===== src/rtl/dot_accumulator.sv =====
// Fixed-point multiply-accumulate engine: sums para_len signed operand products with
// saturation and presents the 32-bit result on a valid/ready port feeding the rounder.
module dot_accumulator #(
    parameter int para_int_bits  = 7,
    parameter int para_frac_bits = 9,
    parameter int para_len       = 8
) (
    input  logic                                         clk,
    input  logic                                         rst,
    input  logic                                         in_valid,
    output logic                                         in_ready,
    input  logic [para_int_bits+para_frac_bits-1:0]      in_a,
    input  logic [para_int_bits+para_frac_bits-1:0]      in_b,
    output logic                                         out_valid,
    input  logic                                         out_ready,
    output logic [2*(para_int_bits+para_frac_bits)-1:0]  out_data,
    output logic                                         out_sat
);

    localparam int W  = para_int_bits + para_frac_bits;
    localparam int P  = 2 * W;
    localparam int CW = $clog2(para_len) + 1;

    localparam logic [CW-1:0] LAST_IDX = CW'(para_len - 1);
    localparam logic [P-1:0]  SAT_POS  = {1'b0, {(P-1){1'b1}}};
    localparam logic [P-1:0]  SAT_NEG  = {1'b1, {(P-1){1'b0}}};

    typedef enum logic {
        ACC  = 1'b0,
        HOLD = 1'b1
    } state_t;

    state_t          state_q, state_d;
    logic [P-1:0]    acc_q, acc_d;
    logic [CW-1:0]   cnt_q, cnt_d;
    logic            sat_q, sat_d;
    logic [P-1:0]    data_q, data_d;
    logic            osat_q, osat_d;

    logic signed [P-1:0] prod;
    logic [P:0]          sum;
    logic                ovf;
    logic [P-1:0]        clamped;
    logic                accept;

    // Operands are sign-extended to P bits first so the product is exact at full width.
    assign prod    = $signed({{W{in_a[W-1]}}, in_a}) * $signed({{W{in_b[W-1]}}, in_b});
    assign sum     = {acc_q[P-1], acc_q} + {prod[P-1], prod};
    assign ovf     = sum[P] ^ sum[P-1];
    assign clamped = ovf ? (sum[P] ? SAT_NEG : SAT_POS) : sum[P-1:0];

    assign in_ready  = (state_q == ACC) && !rst;
    assign accept    = in_valid && in_ready;
    assign out_valid = (state_q == HOLD) && !rst;
    assign out_data  = rst ? '0 : data_q;
    assign out_sat   = osat_q && !rst;

    always_comb begin
        // NOTE: every next-state signal gets its hold value first so no path infers a latch.
        state_d = state_q;
        acc_d   = acc_q;
        cnt_d   = cnt_q;
        sat_d   = sat_q;
        data_d  = data_q;
        osat_d  = osat_q;
        unique case (state_q)
            ACC: begin
                if (accept) begin
                    acc_d = clamped;
                    sat_d = sat_q | ovf;
                    cnt_d = cnt_q + 1'b1;
                    if (cnt_q == LAST_IDX) begin
                        state_d = HOLD;
                        data_d  = clamped;
                        osat_d  = sat_q | ovf;
                    end
                end
            end
            HOLD: begin
                if (out_ready) begin
                    state_d = ACC;
                    acc_d   = '0;
                    cnt_d   = '0;
                    sat_d   = 1'b0;
                end
            end
            default: state_d = ACC;
        endcase
    end

    always_ff @(posedge clk) begin
        // NOTE: non-blocking assignments keep every register sampling pre-edge values.
        if (rst) begin
            state_q <= ACC;
            acc_q   <= '0;
            cnt_q   <= '0;
            sat_q   <= 1'b0;
            data_q  <= '0;
            osat_q  <= 1'b0;
        end else begin
            state_q <= state_d;
            acc_q   <= acc_d;
            cnt_q   <= cnt_d;
            sat_q   <= sat_d;
            data_q  <= data_d;
            osat_q  <= osat_d;
        end
    end

endmodule

===== config.mk =====
export PLATFORM = asap7
export DESIGN_NAME = dot_accumulator
export DESIGN_NICKNAME = d
export VERILOG_FILES = /design/src/rtl/dot_accumulator.sv
export SDC_FILE = /design/constraint.sdc
export NUM_CORES = 1
export LEC_CHECK = 0
export ABC_AREA = 1
export BUFFER_PORTS_ARGS = -buffer_cell BUFx4_ASAP7_75t_R
export CELL_PAD_IN_SITES_DETAIL_PLACEMENT = 1
export CELL_PAD_IN_SITES_GLOBAL_PLACEMENT = 2
export CORE_MARGIN = 2
export CORE_UTILIZATION = 36
export CORNER = WC
export CTS_CLUSTER_SIZE = 25
export DETAILED_ROUTE_END_ITERATION = 10
export PLACE_DENSITY_LB_ADDON = 0.05
export SLEW_MARGIN = 10
export SYNTH_ARGS = -nofsm -noshare
export SYNTH_HDL_FRONTEND = slang
export SYNTH_SLANG_ARGS = --single-unit

===== constraint.sdc =====
# times in ps, capacitances in fF
create_clock -name clk -period 1750 [get_ports clk]
set_clock_uncertainty 20 [all_clocks]
set_input_delay 350 -clock clk [delete_from_list [all_inputs] [get_ports clk]]
set_output_delay 350 -clock clk [all_outputs]
set_load 2 [all_outputs]

==> impl_metrics.env, run 1 <==
export IMPL_drive_gt1_share_pct=29.2
export IMPL_synth_distinct_cells=35
export IMPL_seq_area_frac_synth_pct=10.0
export IMPL_crit_type="in2reg"
export IMPL_grt_max_degree=45
export IMPL_preCtsSetupSlack_ps=-48.8
export IMPL_yosysTopAreaCellShare_pct=27.3
export IMPL_critical_path_slowest_cell="FAx1"
export IMPL_setup_ws_ps=97.2
export IMPL_mostFrequentLayoutCell="INVx1"
export IMPL_grt_busiest_layer="M2"
export IMPL_route_antenna_remaining_nets=0
export IMPL_final_hold_viol_count=0
export IMPL_outcome="completed"
export IMPL_synth_fp_nets=2190
export IMPL_synth_area_um2=206
export IMPL_tightest_slew_ps=261
export IMPL_route_vias_total=13274
export IMPL_hold_depth=1
export IMPL_critPathMaxFanout=17
export IMPL_critPathRequiredTime_ps=1778
export IMPL_hold_buffers=0
export IMPL_path_buf_inv=8
export IMPL_gp_congestion=0.562
export IMPL_drt_wirelength_per_cell_um=2.25
export IMPL_stdcell_area_um2=217
export IMPL_clock_latency_ps=78
export IMPL_row_count=88
export IMPL_grt_pass1_wl_mm=7.58
export IMPL_path_common_cell="INVx1"
export IMPL_synth_area_leaders="FAx1 27%, XOR2x2 11%, INVx1 10%, DFFHQNx1 10%, AND2x2 9.0%"
export IMPL_grt_use_m3_pct=17.3
export IMPL_gr_usage_m4_pct=0.939
export IMPL_drv_slew=0
export IMPL_cts_resized=0
export IMPL_fp_dieW_um=27.9
export IMPL_tritoncts="done"
export IMPL_final_cell_mix="492 x INVx1, 276 x FAx1, 213 x AND2x2"
export IMPL_clock_sinks=71
export IMPL_cts_buffer_depth=2
export IMPL_synth_top_area_cell="FAx1"
export IMPL_hpwlAfterDp_mm=4.08
export IMPL_cp_arrival_ps=1680
export IMPL_drtIter0Drc=210
export IMPL_syn_instance_count=1878
export IMPL_dr_pass1_iters=3
export IMPL_path_clk_slew_ps=26
export IMPL_worstSetupPathDepth=26
export IMPL_grt_usage_pct=7.62
export IMPL_io_pins=71
export IMPL_clock_fmax_mhz=605
export IMPL_dpl_instance_area_um2=214
export IMPL_die_area_um2=780
export IMPL_ff2ff_path_depth=22
export IMPL_gr_total_overflow=0
export IMPL_via_per_inst=6.36
export IMPL_critical_path_top_delay_family="adder cells"
export IMPL_fin_nets=2218
export IMPL_ys_ff_latch=71
export IMPL_max_cap_violations=0
export IMPL_port_buffers=70
export IMPL_initial_core_util_pct=36.3
export IMPL_hp_class="reg2reg"
export IMPL_relSlewSlack_pct=18.5
export IMPL_drt_wl_total_mm=4.71
export IMPL_min_period_ps=1653
export IMPL_coreArea_um2=567
export IMPL_fin_crit_sh_pct=94.4
export IMPL_antennaDiodeCount=0
export IMPL_root_buffer="BUFx8"
export IMPL_start_kind="input port"
export IMPL_post_cts_setup_buffers=0
export IMPL_finalSetupViolations=0
export IMPL_m2_usage_pct=17.6
export IMPL_die_y_um=27.9
export IMPL_drc=0
export IMPL_cts_made_buffers=9
export IMPL_avgSynthCellArea_um2=0.110
export IMPL_rsz0062_at_grt="false"
export IMPL_syn2layout_area_growth_pct=5.35
export IMPL_cp_end_kind="flop"
export IMPL_yosys_warnings=1
export IMPL_grt_pass1_vias=14038
export IMPL_htreeDepth=3
export IMPL_crit_path_max_incr_delay_ps=118
[layout make-up]
class	count	area [µm²]
Sequential cell	71	20.7
Clock buffer	11	2.08
Fill cell	3708	350
Multi-Input combinational cell	1228	157
Timing Repair Buffer	101	9.67
Inverter	495	21.7
Tap cell	176	5.13
Clock inverter	5	0.656
[layer usage]
layer | wire length [µm] | vias up
M5 | 59 | 0
M4 | 148 | 48
M7 | 0 | -
M3 | 2560 | 278
M1 | - | 4844
M2 | 1940 | 8104
M6 | 0 | 0
[flip-flops by register name, indices dropped and copies added (netlist names)]
| register | cells |
|---|---|
| acc_q | 32 |
| cnt_q | 4 |
| data_q | 32 |
| osat_q | 1 |
| sat_q | 1 |
| state_q | 1 |
[metrics by stage]
stage               std cells  hold slack [ps]  TNS (ps)  util [%]
floorplan                1878             55.2         0         -
global placement         2069             57.8     -1642      37.8
detailed placement       2069             58.4     -2122      37.8
CTS                      2085             60.3         0      38.3
global route             2087             63.9         0      38.3
finish                   2087             60.2         0      38.3
[synth_stat cells, drive strengths merged]
cell	n
FA	276
AOI21	71
DFFHQN	71
AOI22	2
AOI221	1
OAI21	49
AO32	4
OR2	15
OAI22	5
NAND2	106
AND2	213
AND4	2
AND3	10
BUF	84
NOR3	1
AO21	45
OA21	34
NOR2	194
XNOR2	19
NAND3	2
OR3	24
XOR2	142
AO221	1
MAJ	12
INV	495
[worst register-to-register path, delay by kind of cell, from the launching register on]
family / cells / stage delay [ps]
xor gates and xnor gates: 4 / 261
AOI/OAI and AO/OA: 9 / 260
and+or+nand+nor: 2 / 60
adders and majority gates: 3 / 256
DFF: 1 / 116
buffers and inverters: 4 / 149
[path summary, 6_finish.rpt]
| check | start | slack (ps) | end |
|---|---|---|---|
| max | in_a[15] | 97 | sat_q |
| min | acc_q[1] | 60 | acc_q[1] |
| max reg2reg | acc_q[5] | 602 | acc_q[3] |
| min reg2reg | acc_q[1] | 60 | acc_q[1] |
[kinds of logic after synthesis]
family,synth area share (%)
buffers and inverters,13.7
adder cells (fa/ha/maj),28.1
AO/OA/AOI/OAI,11.3
AND/OR/NAND/NOR,24.3
XOR/XNOR,12.5
flip-flops,10.0
Power of run 1 is not shown: default switching activity piles up to over one toggle a cycle in this logic, so the estimate is an artifact.
==> run 2, diff against run 1 <==
--- a/config.mk
+++ b/config.mk
@@ -10,7 +10,7 @@
 export CELL_PAD_IN_SITES_DETAIL_PLACEMENT = 1
 export CELL_PAD_IN_SITES_GLOBAL_PLACEMENT = 2
 export CORE_MARGIN = 2
-export CORE_UTILIZATION = 36
+export CORE_UTILIZATION = 37
 export CORNER = WC
 export CTS_CLUSTER_SIZE = 25
 export DETAILED_ROUTE_END_ITERATION = 10
==> run 2 against run 1 <==
- critical path depth is the same
- routed wire length fell by 2.1%
- sequential share of layout area about the same
- worst hold slack improved by 0.50 ps
- flip-flop and latch count is the same
- worst setup slack worse by 2.0 ps
- final cell count shrank 0.34%
- count of clock-buffer cells in the layout is 1 higher
- via count decreased by 0.48%
- non-clock buffer count shrank 4
- design area barely moved
- critical path type unchanged
- highest routed layer unchanged
==> impl_metrics.env, run 2 (same netlist as run 1, synthesis figures left out) <==
export IMPL_min_period_ps=1655
export IMPL_start_kind="input port"
export IMPL_wl_m2_mm=1.89
export IMPL_port_buffers=70
export IMPL_final_cell_mix="492 x INVx1, 276 x FAx1, 213 x AND2x2"
export IMPL_nFillCells=3596
export IMPL_grt_usage_pct=7.56
export IMPL_clock_fmax_mhz=604
export IMPL_drv_slew=0
export IMPL_route_m3_wl_mm=2.50
export IMPL_grt_max_degree=46
export IMPL_crit_type="in2reg"
export IMPL_cp_arrival_ps=1681
export IMPL_critPathRequiredTime_ps=1776
export IMPL_critPathMaxFanout=13
export IMPL_drt_wirelength_per_cell_um=2.21
export IMPL_final_hold_viol_count=0
export IMPL_setup_tns_final_ps=0
export IMPL_stdcell_area_um2=217
export IMPL_grt_pass1_vias=14061
export IMPL_clock_sinks=71
export IMPL_drive_gt1_share_pct=29.0
export IMPL_dr_pass1_iters=3
export IMPL_row_count=86
export IMPL_finalSetupViolations=0
export IMPL_via_per_inst=6.35
export IMPL_coreArea_um2=547
export IMPL_rsz0062_at_grt="false"
export IMPL_route_antenna_remaining_nets=0
export IMPL_tritoncts="done"
export IMPL_hp_class="reg2reg"
export IMPL_die_y_um=27.6
export IMPL_initial_core_util_pct=37.7
export IMPL_route_vias_total=13210
export IMPL_mostFrequentLayoutCell="INVx1"
export IMPL_cts_made_buffers=9
export IMPL_fp_dieW_um=27.6
export IMPL_die_area_um2=762
export IMPL_outcome="completed"
export IMPL_hold_depth=1
export IMPL_hold_buffers=0
export IMPL_max_cap_violations=0
export IMPL_r2r_slack_ps=569
export IMPL_antennaDiodeCount=0
export IMPL_fin_util_pct=39.8
export IMPL_fin_crit_sh_pct=94.6
export IMPL_cts_resized=0
export IMPL_tightest_slew_ps=261
export IMPL_post_cts_setup_buffers=0
export IMPL_relSlewSlack_pct=18.3
export IMPL_gr_total_overflow=0
export IMPL_drtIter0Drc=212
export IMPL_gp_congestion=0.567
export IMPL_dp_cells=2061
export IMPL_drc=0
export IMPL_io_pins=71
export IMPL_path_clk_slew_ps=25
export IMPL_root_buffer="BUFx8"
export IMPL_wl_m4_um=163
export IMPL_drt_wl_total_mm=4.61
export IMPL_ff2ff_path_depth=19
export IMPL_hpwlAfterDp_mm=4.02
export IMPL_grt_pass1_wl_mm=7.48
export IMPL_reg_top3="acc_q (32), data_q (32), cnt_q (4)"
export IMPL_htreeDepth=3
export IMPL_cts_buffer_depth=2
export IMPL_syn2layout_area_growth_pct=5.43
export IMPL_clock_latency_ps=78
export IMPL_final_cells=2080
export IMPL_dpl_instance_area_um2=214
export IMPL_cp_end_kind="flop"
export IMPL_fin_nets=2215
==> run 2: final timing paths <==
kind	from	to
worst min register to register	acc_q[1]	acc_q[1]
worst max-delay path	in_b[15]	acc_q[23]
worst min-delay path	acc_q[1]	acc_q[1]
worst max register to register	acc_q[4]	acc_q[23]
==> run 2: final cells by class <==
class	count	area [µm²]	area share, %
Timing Repair Buffer	97	9.30	4.28
Clock inverter	4	0.656	0.302
Inverter	495	21.7	10.0
Sequential cell	71	20.7	9.53
Clock buffer	12	2.65	1.22
Multi-Input combinational cell	1229	157	72.4
Tap cell	172	5.02	2.31
==> run 2: worst max-delay path, stage by stage <==
cell     delay, ps
BUFx4           34
INVx1           49
BUFx5           73
NOR2x1          30
FAx1            68
INVx1           29
FAx1            65
INVx1           31
FAx1            59
INVx1           31
FAx1            80
INVx1           32
FAx1            65
INVx1           30
FAx1           122
XOR2x2          88
AND2x2          42
AND2x2          30
INVx1           14
OR3x1           46
OAI21x1         38
AOI21x1         30
XOR2x2          71
NOR2x1          80
OA21x2          61
OAI21x1         20
==> run 2: per-stage QoR <==
step,hold slack (ps),worst slack [ps]
after floorplan,55.2,23.4
after global placement,59.9,-46.7
after detailed placement,57.7,-62.1
after CTS,59.6,12.2
after global routing,61.7,15.0
final,60.8,95.3
==> run 2: metal layers <==
metal  global-route usage [%]  vias to the layer above  share of wire, %
M7                          0                        -                 0
M6                          0                        0                 0
M5                      0.608                        0               1.2
M4                      0.917                       46               3.5
M3                       16.9                      343                54
M2                       17.7                     7984                41
M1                          -                     4837                 -
Power of run 2 is left out for the same reason.
